Note: the PDK is modified. The flow below ran on ASAP7 with modified .lib files, in which the cells' delays, pin capacitances and power were randomly rescaled. The results are therefore not those of the original ASAP7. The other PDK files (.lef, .gds, wire RC) are unchanged.

==> config.mk <==
export PLATFORM = asap7
export DESIGN_NAME = debounce_bank
export DESIGN_NICKNAME = d
export VERILOG_FILES = /design/src/rtl/debounce_bank.sv
export SDC_FILE = /design/constraint.sdc
export NUM_CORES = 1
export LEC_CHECK = 0
export ABC_CLOCK_PERIOD_IN_PS = 425
export BUFFER_PORTS_ARGS = -buffer_cell BUFx3_ASAP7_75t_R
export CAP_MARGIN = 20
export CORE_MARGIN = 1.2
export CORE_UTILIZATION = 43
export CORNER = WC
export DETAILED_ROUTE_END_ITERATION = 12
export PLACE_DENSITY = 0.71
export RECOVER_POWER = 25
export REMOVE_ABC_BUFFERS = 1
export SLEW_MARGIN = 20
export SYNTH_ARGS = -nofsm -noshare
export SYNTH_HDL_FRONTEND = slang
export SYNTH_SLANG_ARGS = --single-unit
export WC_NLDM_LIB_FILES = /design/modified/asap7sc7p5t_AO_RVT_SS_nldm_211120.lib /design/modified/asap7sc7p5t_INVBUF_RVT_SS_nldm_220122.lib /design/modified/asap7sc7p5t_OA_RVT_SS_nldm_211120.lib /design/modified/asap7sc7p5t_SIMPLE_RVT_SS_nldm_211120.lib /design/modified/asap7sc7p5t_SEQ_RVT_SS_nldm_220123.lib
==> constraint.sdc <==
# times in ps, capacitances in fF
create_clock -name clock -period 425 [get_ports clock]
set_input_delay 42.5 -clock clock [delete_from_list [all_inputs] [get_ports clock]]
set_output_delay 42.5 -clock clock [all_outputs]
set_load 1 [all_outputs]
==> src/rtl/debounce_bank.sv <==
// N-channel button debouncer with a 2-flop synchronizer, rise/fall strobes and
// keyboard-style auto-repeat on each channel.
module debounce_bank #(
   parameter int N     = 4,
   parameter int DELAY = 270000,
   parameter int HOLD  = 13500000,
   parameter int RATE  = 2700000
) (
   input  logic         clock,
   input  logic         reset,
   input  logic [N-1:0] noisy,
   output logic [N-1:0] clean,
   output logic [N-1:0] rise,
   output logic [N-1:0] fall,
   output logic [N-1:0] rep,
   output logic         changed
);

   // A zero DELAY still needs a one-bit counter to compare against.
   localparam int DW  = (DELAY > 0) ? $clog2(DELAY + 1) : 1;
   localparam int HW  = $clog2(HOLD + 1);
   localparam int RW  = $clog2(RATE + 1);
   localparam int RCW = (HW > RW) ? HW : RW;

   localparam logic [DW-1:0]  DELAY_C  = DW'(DELAY);
   localparam logic [RCW-1:0] HOLD_END = RCW'(HOLD - 1);
   localparam logic [RCW-1:0] RATE_END = RCW'(RATE - 1);

   typedef enum logic [1:0] {
      IDLE,
      PRESS,
      REPEAT
   } rep_state_t;

   logic [N-1:0] rise_d;
   logic [N-1:0] fall_d;

   for (genvar i = 0; i < N; i++) begin : g_chan
      logic           s1;
      logic           s2;
      logic           cand;
      logic [DW-1:0]  cnt;
      logic           clean_q;
      logic           rise_q;
      logic           fall_q;
      logic           rep_q;
      logic           rep_d;
      logic           settled;
      logic [RCW-1:0] rcnt;
      logic [RCW-1:0] rcnt_d;
      rep_state_t     state;
      rep_state_t     state_d;

      // Strobes use the exact condition under which clean takes the candidate.
      assign settled   = (s2 == cand) && (cnt == DELAY_C);
      assign rise_d[i] = settled && cand && !clean_q;
      assign fall_d[i] = settled && !cand && clean_q;

      always_ff @(posedge clock) begin
         if (reset) begin
            s1      <= 1'b0;
            s2      <= 1'b0;
            cand    <= 1'b0;
            cnt     <= '0;
            clean_q <= 1'b0;
            rise_q  <= 1'b0;
            fall_q  <= 1'b0;
         end else begin
            s1 <= noisy[i];
            s2 <= s1;
            if (s2 != cand) begin
               cand <= s2;
               cnt  <= '0;
            end else if (cnt == DELAY_C) begin
               clean_q <= cand;
            end else begin
               cnt <= cnt + 1'b1;
            end
            rise_q <= rise_d[i];
            fall_q <= fall_d[i];
         end
      end

      always_ff @(posedge clock) begin
         if (reset) begin
            state <= IDLE;
            rcnt  <= '0;
            rep_q <= 1'b0;
         end else begin
            state <= state_d;
            rcnt  <= rcnt_d;
            rep_q <= rep_d;
         end
      end

      // A release always wins over a repeat expiry landing on the same edge.
      always_comb begin
         state_d = state;
         rcnt_d  = rcnt;
         rep_d   = 1'b0;
         unique case (state)
            IDLE: begin
               if (rise_d[i]) begin
                  state_d = PRESS;
                  rcnt_d  = '0;
                  rep_d   = 1'b1;
               end
            end
            PRESS: begin
               if (fall_d[i]) begin
                  state_d = IDLE;
                  rcnt_d  = '0;
               end else if (rcnt == HOLD_END) begin
                  state_d = REPEAT;
                  rcnt_d  = '0;
                  rep_d   = 1'b1;
               end else begin
                  rcnt_d = rcnt + 1'b1;
               end
            end
            REPEAT: begin
               if (fall_d[i]) begin
                  state_d = IDLE;
                  rcnt_d  = '0;
               end else if (rcnt == RATE_END) begin
                  rcnt_d = '0;
                  rep_d  = 1'b1;
               end else begin
                  rcnt_d = rcnt + 1'b1;
               end
            end
            default: begin
               state_d = IDLE;
               rcnt_d  = '0;
            end
         endcase
      end

      assign clean[i] = clean_q;
      assign rise[i]  = rise_q;
      assign fall[i]  = fall_q;
      assign rep[i]   = rep_q;
   end

   always_ff @(posedge clock) begin
      if (reset) begin
         changed <= 1'b0;
      end else begin
         changed <= |(rise_d | fall_d);
      end
   end

endmodule

==> asap7_excerpts/config.mk <==
# Some lines of asap7/config.mk
# The design's config.mk overrides what is set with ?=.
export DONT_USE_CELLS          = *x1p*_ASAP7* *xp*_ASAP7*
export DONT_USE_CELLS          += SDF* ICG*
export IO_PLACER_H             ?= M4
export IO_PLACER_V             ?= M5
export MIN_ROUTING_LAYER       ?= M2
export MIN_CLK_ROUTING_LAYER   ?= M4
export MAX_ROUTING_LAYER       ?= M7
==> asap7_excerpts/tech.lef <==
# Some lines of asap7/lef/asap7_tech_1x_201209.lef
LAYER M1
  TYPE ROUTING ;
  DIRECTION VERTICAL ;
  PITCH 0.036 ;
  WIDTH 0.018 ;
END M1
LAYER M2
  TYPE ROUTING ;
  DIRECTION HORIZONTAL ;
  WIDTH 0.018 ;
  PITCH 0.045 0.036 ;
END M2
LAYER M3
  TYPE ROUTING ;
  DIRECTION VERTICAL ;
  PITCH 0.036 ;
  WIDTH 0.018 ;
END M3
LAYER M4
  TYPE ROUTING ;
  DIRECTION HORIZONTAL ;
  PITCH 0.048 ;
  WIDTH 0.024 ;
END M4
LAYER M5
  TYPE ROUTING ;
  DIRECTION VERTICAL ;
  PITCH 0.048 ;
  WIDTH 0.024 ;
END M5
LAYER M6
  TYPE ROUTING ;
  DIRECTION HORIZONTAL ;
  PITCH 0.064 ;
  WIDTH 0.032 ;
END M6
LAYER M7
  TYPE ROUTING ;
  DIRECTION VERTICAL ;
  PITCH 0.064 ;
  WIDTH 0.032 ;
  TYPE ROUTING ;
  DIRECTION VERTICAL ;
END M7
# Some lines of asap7/lef/asap7sc7p5t_28_R_1x_220121a.lef
SITE asap7sc7p5t
  CLASS CORE ;
  SIZE 0.054 BY 0.270 ;
END asap7sc7p5t
==> asap7_excerpts/setRC.tcl <==
# Some lines of asap7/setRC.tcl
# Resistance in kohm and capacitance in fF, per um of wire. Final timing uses extracted values instead.
set_layer_rc -layer M2 -resistance 4.62311E-02 -capacitance 1.84542E-01
set_layer_rc -layer M3 -resistance 3.63251E-02 -capacitance 1.53955E-01
set_layer_rc -layer M4 -resistance 2.03083E-02 -capacitance 1.89434E-01
set_layer_rc -layer M5 -resistance 1.93005E-02 -capacitance 1.71593E-01
set_layer_rc -layer M6 -resistance 1.18619E-02 -capacitance 1.76146E-01
set_layer_rc -layer M7 -resistance 1.25311E-02 -capacitance 1.47030E-01
set_wire_rc -signal -resistance 3.23151E-02 -capacitance 1.73323E-01
set_wire_rc -clock -resistance 5.13971E-02 -capacitance 1.44549E-01
==> asap7_excerpts/modified/cells.lib <==
/* modified .lib: these are not the original PDK's values */
/* An excerpt, not the whole library; the values are the modified ones that the flow read. Cells:
   for some kinds of gate, the type with the most total area after synthesis of run 1. Some cells of
   the worst setup path after layout of run 1 are included. Some of that path's arcs have their
   delay table, with only the index points near the path's slews and loads. Where several tables fit
   an arc's edges, the slowest sets its delay; tables that set no delay on this path are left out.
   The other tables are samples, cut to their first index points. Units and nominal conditions, the
   same in each file, are given once. Other cells, attributes and tables are omitted. */
/* /design/modified/asap7sc7p5t_AO_RVT_SS_nldm_211120.lib (modified) */
library (asap7sc7p5t_AO_RVT_SS_nldm_211120) {
  delay_model : table_lookup;
  capacitive_load_unit (1,ff);
  leakage_power_unit : "1pW";
  time_unit : "1ps";
  voltage_unit : "1V";
  input_threshold_pct_fall : 50;
  input_threshold_pct_rise : 50;
  nom_voltage : 0.63;
  output_threshold_pct_fall : 50;
  output_threshold_pct_rise : 50;
  slew_lower_threshold_pct_fall : 10;
  slew_lower_threshold_pct_rise : 10;
  slew_upper_threshold_pct_fall : 90;
  slew_upper_threshold_pct_rise : 90;
  lu_table_template (delay_template_7x7_x1) {
    variable_1 : input_net_transition;
    variable_2 : total_output_net_capacitance;
  }
  cell (AO21x1_ASAP7_75t_R) {
    area : 0.08748;
    leakage_power () {
      value : 1978.51;
    }
    pin (Y) {
      direction : output;
      function : "(A1 * A2) + (B)";
      max_capacitance : 46.08;
    }
    pin (A1) {
      direction : input;
      capacitance : 0.483636;
    }
    pin (A2) {
      direction : input;
      capacitance : 0.496557;
    }
    pin (B) {
      direction : input;
      capacitance : 0.497393;
    }
  }
  cell (AOI21x1_ASAP7_75t_R) {
    area : 0.11664;
    pin (Y) {
      direction : output;
      function : "(!A1 * !B) + (!A2 * !B)";
      max_capacitance : 23.04;
      timing () {
        related_pin : "B";
        timing_sense : negative_unate;
        timing_type : combinational;
        when : "(A1 * !A2)";
        cell_rise (delay_template_7x7_x1) {
          index_1 ("10, 20, 40, 80");
          index_2 ("1.44, 2.88, 5.76");
          values ( \
            "18.0531, 26.0533, 41.5732", \
            "20.5616, 28.4804, 44.1116", \
            "25.8035, 33.8182, 49.5592", \
            "32.8916, 43.5158, 60.5258" \
          );
        }
      }
    }
    pin (A1) {
      direction : input;
      capacitance : 0.967683;
    }
    pin (A2) {
      direction : input;
      capacitance : 0.832231;
    }
    pin (B) {
      direction : input;
      capacitance : 1.00237;
    }
  }
}
/* /design/modified/asap7sc7p5t_INVBUF_RVT_SS_nldm_220122.lib (modified) */
library (asap7sc7p5t_INVBUF_RVT_SS_nldm_211120) {
  lu_table_template (delay_template_7x7_x1) {
    variable_1 : input_net_transition;
    variable_2 : total_output_net_capacitance;
  }
  cell (BUFx2_ASAP7_75t_R) {
    area : 0.0729;
    leakage_power () {
      value : 2413.95;
    }
    pin (Y) {
      direction : output;
      function : "A";
      max_capacitance : 92.16;
    }
    pin (A) {
      direction : input;
      capacitance : 0.359615;
    }
  }
  cell (BUFx6f_ASAP7_75t_R) {
    area : 0.1458;
    pin (Y) {
      direction : output;
      function : "A";
      max_capacitance : 184.32;
      timing () {
        related_pin : "A";
        timing_sense : positive_unate;
        timing_type : combinational;
        cell_fall (delay_template_7x7_x1) {
          index_1 ("20, 40");
          index_2 ("2.88, 5.76");
          values ( \
            "21.3181, 23.8224", \
            "26.4097, 28.9312" \
          );
        }
      }
    }
    pin (A) {
      direction : input;
      capacitance : 0.79466;
    }
  }
  cell (INVx1_ASAP7_75t_R) {
    area : 0.04374;
    leakage_power () {
      value : 1223.38;
    }
    pin (Y) {
      direction : output;
      function : "!A";
      max_capacitance : 46.08;
      timing () {
        related_pin : "A";
        timing_sense : negative_unate;
        timing_type : combinational;
        cell_rise (delay_template_7x7_x1) {
          index_1 ("5, 10");
          index_2 ("0.72, 1.44, 2.88");
          values ( \
            "7.2533, 10.675, 17.4315", \
            "8.54502, 11.9903, 18.7545" \
          );
        }
      }
    }
    pin (A) {
      direction : input;
      capacitance : 0.491951;
    }
  }
}
/* /design/modified/asap7sc7p5t_OA_RVT_SS_nldm_211120.lib (modified) */
library (asap7sc7p5t_OA_RVT_SS_nldm_211120) {
  lu_table_template (delay_template_7x7_x1) {
    variable_1 : input_net_transition;
    variable_2 : total_output_net_capacitance;
  }
  cell (OA211x2_ASAP7_75t_R) {
    area : 0.11664;
    pin (Y) {
      direction : output;
      function : "(A1 * B * C) + (A2 * B * C)";
      max_capacitance : 92.16;
      timing () {
        related_pin : "B";
        timing_sense : positive_unate;
        timing_type : combinational;
        when : "(A1 * A2 * C)";
        cell_fall (delay_template_7x7_x1) {
          index_1 ("20, 40");
          index_2 ("1.44, 2.88");
          values ( \
            "60.4501, 66.9839", \
            "67.8257, 74.3551" \
          );
        }
      }
    }
    pin (A1) {
      direction : input;
      capacitance : 0.307712;
    }
    pin (A2) {
      direction : input;
      capacitance : 0.327354;
    }
    pin (B) {
      direction : input;
      capacitance : 0.248161;
    }
    pin (C) {
      direction : input;
      capacitance : 0.255106;
    }
  }
  cell (OAI21x1_ASAP7_75t_R) {
    area : 0.11664;
    leakage_power () {
      value : 2233.78;
    }
    pin (Y) {
      direction : output;
      function : "(!A1 * !A2) + (!B)";
      max_capacitance : 46.08;
    }
    pin (A1) {
      direction : input;
      capacitance : 0.699203;
    }
    pin (A2) {
      direction : input;
      capacitance : 0.59457;
    }
    pin (B) {
      direction : input;
      capacitance : 0.793941;
    }
  }
}
/* /design/modified/asap7sc7p5t_SIMPLE_RVT_SS_nldm_211120.lib (modified) */
library (asap7sc7p5t_SIMPLE_RVT_SS_nldm_211120) {
  lu_table_template (delay_template_7x7_x1) {
    variable_1 : input_net_transition;
    variable_2 : total_output_net_capacitance;
  }
  power_lut_template (power_template_7x7_x1) {
    variable_1 : input_transition_time;
    variable_2 : total_output_net_capacitance;
  }
  cell (AND3x1_ASAP7_75t_R) {
    area : 0.08748;
    leakage_power () {
      value : 1688.74;
    }
    pin (Y) {
      direction : output;
      function : "(A * B * C)";
      max_capacitance : 46.08;
      timing () {
        related_pin : "A";
        timing_sense : positive_unate;
        timing_type : combinational;
        cell_rise (delay_template_7x7_x1) {
          index_1 ("5, 10, 20");
          index_2 ("0.72, 1.44");
          values ( \
            "34.6284, 40.9278", \
            "35.9355, 42.1978", \
            "38.9317, 45.2124" \
          );
        }
      }
      internal_power () {
        related_pin : "C";
        rise_power (power_template_7x7_x1) {
          index_1 ("5, 10, 20");
          index_2 ("0.72, 1.44, 2.88");
          values ( \
            "0.0726939, 0.0753952, 0.0781728", \
            "0.0709591, 0.0736004, 0.0763752", \
            "0.0685425, 0.0710166, 0.0737318" \
          );
        }
      }
    }
    pin (A) {
      direction : input;
      capacitance : 0.466368;
    }
    pin (B) {
      direction : input;
      capacitance : 0.434463;
    }
    pin (C) {
      direction : input;
      capacitance : 0.433792;
    }
  }
  cell (NAND2x1_ASAP7_75t_R) {
    area : 0.08748;
    leakage_power () {
      value : 1774.63;
    }
    pin (Y) {
      direction : output;
      function : "(!A) + (!B)";
      max_capacitance : 46.08;
      timing () {
        related_pin : "A";
        timing_sense : negative_unate;
        timing_type : combinational;
        cell_rise (delay_template_7x7_x1) {
          index_1 ("5, 10, 20");
          index_2 ("0.72, 1.44, 2.88");
          values ( \
            "17.0587, 22.4678, 33.058", \
            "18.9325, 24.388, 35.0222", \
            "22.9641, 28.3865, 39.021" \
          );
        }
      }
      internal_power () {
        related_pin : "B";
        rise_power (power_template_7x7_x1) {
          index_1 ("5, 10, 20");
          index_2 ("0.72, 1.44");
          values ( \
            "0.082062, 0.0846288", \
            "0.0786918, 0.0819057", \
            "0.0760746, 0.0778082" \
          );
        }
      }
    }
    pin (A) {
      direction : input;
      capacitance : 0.684425;
    }
    pin (B) {
      direction : input;
      capacitance : 0.684089;
    }
  }
  cell (NOR2x1_ASAP7_75t_R) {
    area : 0.08748;
    leakage_power () {
      value : 1284.9;
    }
    pin (Y) {
      direction : output;
      function : "(!A * !B)";
      max_capacitance : 46.08;
      timing () {
        related_pin : "A";
        timing_sense : negative_unate;
        timing_type : combinational;
        cell_rise (delay_template_7x7_x1) {
          index_1 ("5, 10");
          index_2 ("0.72, 1.44");
          values ( \
            "9.2035, 12.2726", \
            "10.2807, 13.3725" \
          );
        }
      }
    }
    pin (A) {
      direction : input;
      capacitance : 0.911999;
    }
    pin (B) {
      direction : input;
      capacitance : 0.926984;
    }
  }
  cell (OR3x1_ASAP7_75t_R) {
    area : 0.08748;
    leakage_power () {
      value : 2175.15;
    }
    pin (Y) {
      direction : output;
      function : "(A) + (B) + (C)";
      max_capacitance : 46.08;
      timing () {
        related_pin : "B";
        timing_sense : positive_unate;
        timing_type : combinational;
        cell_fall (delay_template_7x7_x1) {
          index_1 ("20, 40");
          index_2 ("0.72, 1.44, 2.88");
          values ( \
            "38.3203, 42.9571, 50.541", \
            "41.9763, 46.6254, 54.177" \
          );
        }
      }
    }
    pin (A) {
      direction : input;
      capacitance : 0.505245;
    }
    pin (B) {
      direction : input;
      capacitance : 0.470031;
    }
    pin (C) {
      direction : input;
      capacitance : 0.47051;
    }
  }
  cell (OR4x1_ASAP7_75t_R) {
    area : 0.10206;
    pin (Y) {
      direction : output;
      function : "(A) + (B) + (C) + (D)";
      max_capacitance : 46.08;
      timing () {
        related_pin : "C";
        timing_sense : positive_unate;
        timing_type : combinational;
        cell_fall (delay_template_7x7_x1) {
          index_1 ("10, 20, 40");
          index_2 ("0.72, 1.44, 2.88");
          values ( \
            "47.7386, 53.0426, 61.5225", \
            "49.3085, 54.6064, 63.0891", \
            "52.2126, 57.5062, 65.9991" \
          );
        }
      }
    }
    pin (A) {
      direction : input;
      capacitance : 0.509669;
    }
    pin (B) {
      direction : input;
      capacitance : 0.46909;
    }
    pin (C) {
      direction : input;
      capacitance : 0.465385;
    }
    pin (D) {
      direction : input;
      capacitance : 0.48295;
    }
  }
  cell (XOR2x2_ASAP7_75t_R) {
    area : 0.16038;
    leakage_power () {
      value : 3357.36;
    }
    pin (Y) {
      direction : output;
      function : "(A * !B) + (!A * B)";
      max_capacitance : 92.16;
      timing () {
        related_pin : "A";
        timing_sense : positive_unate;
        timing_type : combinational;
        when : "!B";
        cell_rise (delay_template_7x7_x1) {
          index_1 ("5, 10");
          index_2 ("1.44, 2.88");
          values ( \
            "34.3404, 40.6877", \
            "35.8546, 42.1883" \
          );
        }
      }
    }
    pin (A) {
      direction : input;
      capacitance : 0.703222;
    }
    pin (B) {
      direction : input;
      capacitance : 0.747959;
    }
  }
}
/* /design/modified/asap7sc7p5t_SEQ_RVT_SS_nldm_220123.lib (modified) */
library (asap7sc7p5t_SEQ_RVT_SS_nldm_220123) {
  lu_table_template (delay_template_7x7) {
    variable_1 : input_net_transition;
    variable_2 : total_output_net_capacitance;
  }
  power_lut_template (passive_power_template_7x1) {
    variable_1 : input_transition_time;
  }
  cell (DFFHQNx1_ASAP7_75t_R) {
    area : 0.2916;
    leakage_power () {
      value : 3809.37;
    }
    pin (QN) {
      direction : output;
      function : "IQN";
      max_capacitance : 46.08;
      timing () {
        related_pin : "CLK";
        timing_sense : non_unate;
        timing_type : rising_edge;
        cell_fall (delay_template_7x7) {
          index_1 ("10, 20");
          index_2 ("1.44, 2.88");
          values ( \
            "57.7139, 67.2703", \
            "60.3556, 69.9051" \
          );
        }
      }
    }
    pin (CLK) {
      direction : input;
      capacitance : 0.424306;
      internal_power () {
        when : "(!D * !QN)";
        fall_power (passive_power_template_7x1) {
          index_1 ("5, 10, 20");
          values ( \
            "0.270781, 0.269519, 0.267061" \
          );
        }
      }
    }
    pin (D) {
      direction : input;
      capacitance : 0.49849;
    }
    ff (IQN,IQNN) {
      clocked_on : "CLK";
      next_state : "!D";
    }
  }
}
Results with the modified .lib:
== After elaboration in Yosys (flattened, before gate mapping) ==
Index checks and enable logic that the tools add are counted.
Operators by class
  bitwise operators: 5
  equality and inequality tests: 40
  add/sub/neg operators: 8
  multiplexer cells: 68
  reductions and logical operators: 45
Operators with widths (count)
  $mux 24: 20
  $pmux 24 s3: 4
  $add 24x1->24 const B: 4
  $eq 24x22->1 const B: 4
  $eq 24x24->1 const B: 4
  $add 19x1->19 const B: 4
  $eq 19x19->1 const B: 4
  $mux 2: 16
  $pmux 2 s3: 4
  $logic_and 1x1->1: 20
  $mux 1: 20
  $ne 2x2->1 const B: 8
  $ne 3x3->1 const B: 4
  $pmux 1 s3: 4
  $reduce_and 3->1: 4
  $eq 2x1->1 const B: 4
  $eq 2x2->1 const B: 4
  $logic_not 1->1: 8
  $logic_not 2->1: 4
  $reduce_and 2->1: 4
  $reduce_or 2->1: 4
  $eq 1x1->1: 4
  $ne 1x1->1: 4
  $not 1->1: 4
  other kinds (2): 2
Word-level totals
  logic and storage cells: 207
  register bits after elaboration: 209

== Logic depth before layout (Yosys ltp) ==
Gate-level depths: netlist of run 1.
  depth in word-level cells: 6
  depth in mapped cells: 12

== Worst setup path before layout of run 1 ==
Ideal clock, no wire load.
  path type: flip-flop to flip-flop
  start point: register g_chan[3].cnt[9]
  end point: register g_chan[3].rcnt[23]
  stages on the path, launching flop included: 11
  clock period less this slack: 485.0 ps
  arrival: 479.5 ps
  slack: -60.0 ps
  cell sequence: DFFHQNx1 -> BUFx4f -> OR3x1 -> OR4x1 -> OR4x1 -> OR4x1 -> OA211x2 -> BUFx3 -> OA211x2 -> AO221x1 -> BUFx3
Between the ends
  longest elaborated chain between the ends: 6
  elaborated cells on any way between the ends: 10
  those cells by class: 2 x eq/ne; 3 x mux; 5 x reduce/logical
RTL lines
  start: declaration: line 42  | logic [DW-1:0] cnt;
  start signal: assignment: line 77  | cnt <= cnt + 1'b1;
  $eq 19x19->1 (*): line 55  | assign settled = (s2 == cand) && (cnt == DELAY_C);
  $logic_and 1x1->1 (*): line 55
  $logic_and 1x1->1 (2 in a row): line 57  | assign fall_d[i] = settled && !cand && clean_q;
  $mux 24 (on tied branches): line 122, 110
  $pmux 24 s3: line 101  | unique case (state)
  end signal: assignment: line 91  | rcnt <= rcnt_d;
  end: declaration: line 49  | logic [RCW-1:0] rcnt;
Every way passes the cells marked *; elsewhere a longest branch is shown, timed or not.
A chain may end at the register's enable or synchronous reset.

== Worst setup path in the final report of run 1 ==
  start point: register g_chan[1].cnt[10]
  end point: register g_chan[1].rcnt[19]
Between the ends
  longest elaborated chain between the ends: 6
  elaborated cells on any way between the ends: 10
  those cells by class: 2 x eq/ne; 3 x mux; 5 x reduce/logical
RTL lines (line)
  start: declaration: 42
  start signal: assignment: 77
  $eq 19x19->1 (*): 55
  $logic_and 1x1->1 (*): 55
  $logic_and 1x1->1 (2 in a row): 57
  $mux 24 (on tied branches): 122, 110
  $pmux 24 s3: 101
  end signal: assignment: 91
  end: declaration: 49
Marked as above.

== Cells and area after synthesis of run 1, for the excerpt's cell types ==
Cells by type
  DFFHQNx1: count 209, area 60.944 um^2
  AND3x1: count 128, area 11.197 um^2
  NAND2x1: count 89, area 7.786 um^2
  BUFx2: count 85, area 6.196 um^2
  OR3x1: count 67, area 5.861 um^2
  OR4x1: count 50, area 5.103 um^2
  OAI21x1: count 43, area 5.016 um^2
  INVx1: count 113, area 4.943 um^2
  NOR2x1: count 42, area 3.674 um^2
  AO21x1: count 38, area 3.324 um^2
  XOR2x2: count 20, area 3.208 um^2
  OA211x2: count 22, area 2.566 um^2
  AOI21x1: count 12, area 1.400 um^2
  types not in the excerpt (20): count 239, area 26.273 um^2
  total: count 1157, area 147.491 um^2

== Worst setup path after layout of run 1, arc by arc ==
Extracted parasitics: loads include the wires, and delays are computed at the effective capacitance, not at the whole load.
Start of the path
  path type: flip-flop to flip-flop
  clock arrival at the launching flip-flop: 90.6 ps
Arcs
  DFFHQNx1: arc CLK -> QN, edge in and out rise -> fall, input wire delay 0.0 ps, input transition 13.9 ps, load capacitance 1.86 fF, cell delay 61.4 ps, arrival at the output 152.0 ps
  OR3x1: arc B -> Y, edge in and out fall -> fall, input wire delay 0.2 ps, input transition 33.1 ps, load capacitance 2.39 fF, cell delay 50.2 ps, arrival at the output 202.4 ps
  OR4x1: arc C -> Y, edge in and out fall -> fall, input wire delay 0.4 ps, input transition 30.5 ps, load capacitance 1.44 fF, cell delay 56.1 ps, arrival at the output 258.9 ps
  BUFx6f: arc A -> Y, edge in and out fall -> fall, input wire delay 0.1 ps, input transition 25.2 ps, load capacitance 1.47 fF, cell delay 21.4 ps, arrival at the output 280.4 ps
  OR4x1: arc A -> Y, edge in and out fall -> fall, input wire delay 0.1 ps, input transition 7.4 ps, load capacitance 2.22 fF, cell delay 52.1 ps, arrival at the output 332.6 ps
  OA211x2: arc C -> Y, edge in and out fall -> fall, input wire delay 0.4 ps, input transition 32.7 ps, load capacitance 1.51 fF, cell delay 68.5 ps, arrival at the output 401.5 ps
  AOI21x1: arc B -> Y, edge in and out fall -> rise, input wire delay 0.2 ps, input transition 25.7 ps, load capacitance 2.44 fF, cell delay 27.4 ps, arrival at the output 429.1 ps
  AOI21x1: arc A2 -> Y, edge in and out rise -> fall, input wire delay 0.5 ps, input transition 39.8 ps, load capacitance 3.15 fF, cell delay 25.9 ps, arrival at the output 455.5 ps
  OA211x2: arc B -> Y, edge in and out fall -> fall, input wire delay 0.5 ps, input transition 34.3 ps, load capacitance 0.75 fF, cell delay 62.6 ps, arrival at the output 518.6 ps
At the end point
  arrival: 518.6 ps
  data required time: 508.4 ps
  slack: -10.3 ps

Results with the modified .lib:
==> metrics.txt, run 1 <==
status finished with violations; failing checks negative setup slack; Yosys reg bits 209; Reg-to-Reg End g_chan[1].rcnt[19]; Hold Crit Class in2reg; sequential share of the synthesized area 41.3%; TritonRoute pass-1 iters 4; DR iter-0 viols 185; Placeable Area 339 µm²; share of the synthesized area in the top cell type 41.3%; DP HPWL 1740 µm; CP Depth 8; Crit Path Class reg2reg; Max-Cap Viols 0; number of port buffers 22; largest area contributor in the netlist DFFHQNx1; layer with the highest usage M2; average wire per standard cell 1.71 µm; Die H 20.9 µm; Mapped Cells 1157; Nets 1295; Reg area 60.9 µm²; final std cells w/o fill 1451; Antenna diodes 0; Post-route DRC 0; M4 Usage GRT 1.40%; count leader, synth DFFHQNx1; Peak Freq 2300 MHz; number of global-route vias before repair 9509; M2 usage 16.1%; first-pass GRT wire length 4210 µm; Tcrit/Tclk final 102%; Worst slew margin 52.0%; top_reg_cell synth DFFHQNx1; GR Overflow Total 0; Max VDD drop 1.36 mV; Hold Path Cell Cnt 4; Initial Utilization 43.5%; Sequential Power Share 42.3%; Worst Reg-to-Reg Cells 8; root buffer cell BUFx4; Via density 6.92; Final WS setup -10.3 ps; Rows 68; Setup crit end g_chan[1].rcnt[19]; CTS sink count 209; share of layout cells above drive strength 1 33.7%; PD cells 3730 nW/µm²; Least-Margin Pin Slew 154 ps; Antenna Nets Post-Route 0; Fill cells 1617; minimum clock period 435 ps; total global routing track utilization 6.95%; synth cell count leaders DFFHQNx1, AND3x1, INVx1; routability cong. 0.560; largest cells by area after synthesis DFFHQNx1, AND3x1, NAND2x1, BUFx2, OR3x1; unrepaired setup endpoints after global routing yes; vias after detailed routing 10045; Crit path max-delay family compound AO/OA/AOI/OAI gates; Worst Hold Margin 18.9 ps; Internal 490 µW; H-tree Lvls 2; WP buf/inv 1; Pins Over Slew Limit 0; CP max-delay cell OA211x2; # setup viols final 19; skew final 6.84 ps; library cells used by synthesis 33; crit path max fanout 4; Design Area, Final 180 µm²; M3 Use GR 14.2%; critical path startpoint g_chan[1].cnt[10]; I/O pins 23; clk buf depth 3; R2R Path Start g_chan[1].cnt[10]; largest net degree at the start of global routing 31; final hold vios 0; Crit path arrival time 519 ps; Sw Pwr 177 µW; clock power share 53.4%; ys async rst share 0%; CTS buffer count 35; YS warnings 1; power share of the combinational group 4.3%; dpl ws -34.3 ps; Post-Route WL 2490 µm; Critical Path End Type register; dpl cell area 165 µm²; placed cell count 1348; Net Sw Frac 26.4%; crit-path cells OR3x1 -> OR4x1 -> BUFx6f -> OR4x1 -> OA211x2 -> AOI21x1 -> AOI21x1 -> OA211x2; Clock Latency Late Sink 91 ps; crit path launch type register; syn avg cell area 0.127 µm²; Worst path max stage delay 69 ps; die area 438 µm²; CTS clk-pin slew, worst paths 14 ps; Syn-to-layout area delta 22.0%; Die X 20.9 µm; synthesized area 147 µm²; TritonCTS clock tree done; FF-to-FF setup slack -10 ps; P_leak 3.53 µW; Critical Path RT 508 ps; Multi-input gate area 75.9 µm²
[placed cells by master, fill, tap and decap left out, drive strengths merged, types with 2 or more instances in the layout]
cell type  count
BUF          243
AO21          38
DFFHQN       209
AOI211         5
AND5           7
NOR3           9
OAI22          2
OR5           29
AOI21         12
OA211         22
OR3           67
OR2           40
OAI21         43
INV          116
AND4          22
OA21          23
OR4           50
NAND2         89
NOR2          42
AND2          65
AND3         128
XOR2          20
AO22           3
AO221          5
XNOR2         21
[cell families after synthesis]
logic type      after synthesis  synth area share, %
simple gates                549                 34.5
flops                       209                 41.3
buf+inv                     201                 7.75
compound gates              157                 12.0
xor+xnor                     41                 4.48
[sequential cells by signal, summed over array words and instances (netlist names), 4 cells and up]
name / flops
g_chan.rise_q: 4
g_chan.clean_q: 4
g_chan.s2: 4
g_chan.fall_q: 4
g_chan.state: 8
g_chan.rep_q: 4
g_chan.cand: 4
g_chan.s1: 4
g_chan.cnt: 76
g_chan.rcnt: 96
[layer usage]
layer  vias up  wire (µm)
M3         347       1250
M6           0          0
M4          74        142
M2        5409       1010
M5           0         81
M1        4215          -
M7           -          0
[power groups by stage]
stage                     Clock (µW)  Sequential, µW  Combinational, µW
after global routing             381             284               30.7
after detailed placement           0             291               26.1
final                            358             284               28.8
after CTS                        364             284               29.0
after floorplan                    0             291               14.8
after global placement             0             291               26.0
[worst reg2reg max path: cells and delay by family (launching register included)]
| kind | cells | stage delay (ps) |
|---|---|---|
| compound gates | 4 | 186 |
| simple gates | 3 | 159 |
| flops | 1 | 61 |
| buf+inv | 1 | 22 |
[per-stage QoR]
stage | TNS, ps | total power (µW) | util (%)
2_1_floorplan | -1779 | 306 | -
3_3_place_gp | -325 | 317 | 48.5
3_5_place_dp | -505 | 317 | 48.5
4_1_cts | -136 | 677 | 52.5
5_1_grt | -607 | 696 | 53.1
6_report | -105 | 671 | 53.1
[repair_timing]
item,CTS,global route
hold buffers,10,0
hold endpoints to repair,10,0
endpoints found under the setup margin,64,64
setup buffers,15,13
pin swaps,50,42
gates cloned,3,1
gates resized for setup,9,9
[area by class of cell]
| class | count | share of cell area, % |
|---|---|---|
| Tap cell | 136 | 2.20 |
| Timing Repair Buffer | 183 | 13.7 |
| Inverter | 113 | 2.75 |
| Multi-Input combinational cell | 747 | 42.2 |
| Clock buffer | 60 | 5.24 |
| Sequential cell | 209 | 33.9 |
| Clock inverter | 3 | 0.113 |
[how the worst min path moves through the flow]
| stage | start | endpoint | slack, ps |
|---|---|---|---|
| floorplan | reset | g_chan[0].cand | 36 |
| global placement | g_chan[3].s1 | g_chan[3].s2 | 49 |
| detailed placement | g_chan[1].s1 | g_chan[1].s2 | 49 |
| CTS | reset | g_chan[0].rcnt[0] | 7 |
| global route | noisy[0] | g_chan[0].s1 | 10 |
| finish | noisy[0] | g_chan[0].s1 | 19 |
(Power assumes the default switching activity.)
==> run 2, diff against run 1 <==
- CORE_UTILIZATION: 43 -> 44
- CTS_CLUSTER_SIZE: unset -> 20
- PLACE_DENSITY: 0.71 -> 0.72
- SLEW_MARGIN: 20 -> 10
Results with the modified .lib:
==> metrics.txt, run 2 (synthesis gave the netlist of run 1 again) <==
CTS sink count 209; largest net degree at the start of global routing 32; setup_tns -71.9 ps; Sw Pwr 171 µW; M4 Usage GRT 1.60%; Net Sw Frac 26.5%; PD cells 3570 nW/µm²; Rows 67; Pins Over Slew Limit 0; CTS clk-pin slew, worst paths 14 ps; Placeable Area 330 µm²; vias after detailed routing 10164; Peak Freq 2280 MHz; final hold vios 0; clock power share 51.3%; total global routing track utilization 6.96%; CTS buffer count 36; crit path max fanout 6; top flop regs g_chan.rcnt (96), g_chan.cnt (76), g_chan.state (8); failing checks negative setup slack; crit path launch type register; H-tree Lvls 2; first-pass GRT wire length 4170 µm; layer with the highest usage M2; Crit Path Class reg2reg; Internal 471 µW; Initial Utilization 44.7%; cell repeated most along the worst path OR3x1; CP max-delay cell OR5x1; Critical Path RT 497 ps; commonest non-fill, non-tap cells in the layout DFFHQNx1, BUFx6f, AND3x1; Nets 1306; Critical Path End Type register; GR Overflow Total 0; clk buf depth 3; Worst path max stage delay 82 ps; Final WS setup -13.9 ps; Max-Cap Viols 0; Design Area, Final 181 µm²; M3 Use GR 14.5%; Sequential Power Share 44.0%; die area 429 µm²; Syn-to-layout area delta 22.4%; unrepaired setup endpoints after global routing yes; share of layout cells above drive strength 1 33.9%; I/O pins 23; minimum clock period 439 ps; TritonRoute pass-1 iters 5; FF-to-FF setup slack -14 ps; Post-Route WL 2520 µm; # setup viols final 19; Max VDD drop 1.14 mV; root buffer cell BUFx4; TritonCTS clock tree done; status finished with violations; Die X 20.7 µm; Antenna Nets Post-Route 0; Worst slew margin 49.5%; Least-Margin Pin Slew 162 ps; average wire per standard cell 1.74 µm; M2 usage 16.0%; Hold Crit Class in2reg; Tcrit/Tclk final 103%; number of port buffers 22; register bank with the most flops g_chan.rcnt; Antenna diodes 0; Via density 7.00; dpl cell area 165 µm²; DP HPWL 1760 µm; final std cells w/o fill 1452; skew final 6.63 ps; number of global-route vias before repair 9607; Crit path arrival time 511 ps; leading cell type in the layout, fill and taps excluded DFFHQNx1; placed cell count 1352; Die H 20.7 µm; P_leak 3.58 µW; DR iter-0 viols 184; power share of the combinational group 4.6%; crit-path cells OR5x1 -> OR4x1 -> OR3x1 -> OR3x1 -> OR3x1 -> XOR2x2 -> AND2x2; routability cong. 0.553; flip-flop count of the largest register after layout 96; Post-route DRC 0; Clock Latency Late Sink 90 ps
==> run 2: through the flow <==
stage	utilization (%)	setup slack (ps)	hold WS, ps	total power, µW
floorplan	-	-71.5	36.2	306
global placement	50.1	-21.0	48.4	317
detailed placement	50.1	-23.9	49.6	317
finish	54.7	-13.9	22.1	645
global route	54.7	-26.3	16.3	672
CTS	53.8	-11.6	1.19	650
==> run 2: layout make-up <==
class                   count  area, µm²
multi-input cells         748       76.3
clock buffers              54       8.53
clock inverters             2      0.117
flip-flops and latches    209       60.9
inverters                 113       4.94
well taps                 134       3.91
fillers                  1567        150
repair buffers            192       25.8
==> run 2: repair_timing <==
item / 4_1_cts / 5_1_grt
hold endpoints to repair: 10 / 4
pin swaps: 57 / 59
resized for setup: 15 / 14
hold buffers: 7 / 4
cloned: 3 / 4
setup buffers: 14 / 15
endpoints found under the setup margin: 47 / 66
==> run 2: critical path, delay by kind of cell, from the launching register on <==
kind                      cells  cell delay (ps)
and+or+nand+nor               6              304
DFF                           1               63
xor gates and xnor gates      1               53
==> run 2: layer usage <==
layer,routed length (µm),share of wire [%]
M3,1260,50
M7,0,0
M5,59,2.3
M6,0,0
M4,160,6.3
M2,1040,41
==> run 2: path summary, 6_finish.rpt <==
| path | from | endpoint | depth (start not counted) |
|---|---|---|---|
| worst min-delay path | noisy[0] | g_chan[0].s1 | 4 |
| worst min register to register | g_chan[1].s1 | g_chan[1].s2 | 1 |
| worst max register to register | g_chan[1].cnt[3] | g_chan[1].cnt[18] | 7 |
| worst max-delay path | g_chan[1].cnt[3] | g_chan[1].cnt[18] | 7 |
==> run 2: power by group through the flow <==
stage | clock (µW) | combinational (µW) | sequential, µW
after floorplan | 0 | 14.8 | 291
after global placement | 0 | 26.0 | 291
after detailed placement | 0 | 26.3 | 291
after CTS | 337 | 28.7 | 284
after global routing | 356 | 31.7 | 284
final | 331 | 29.9 | 284
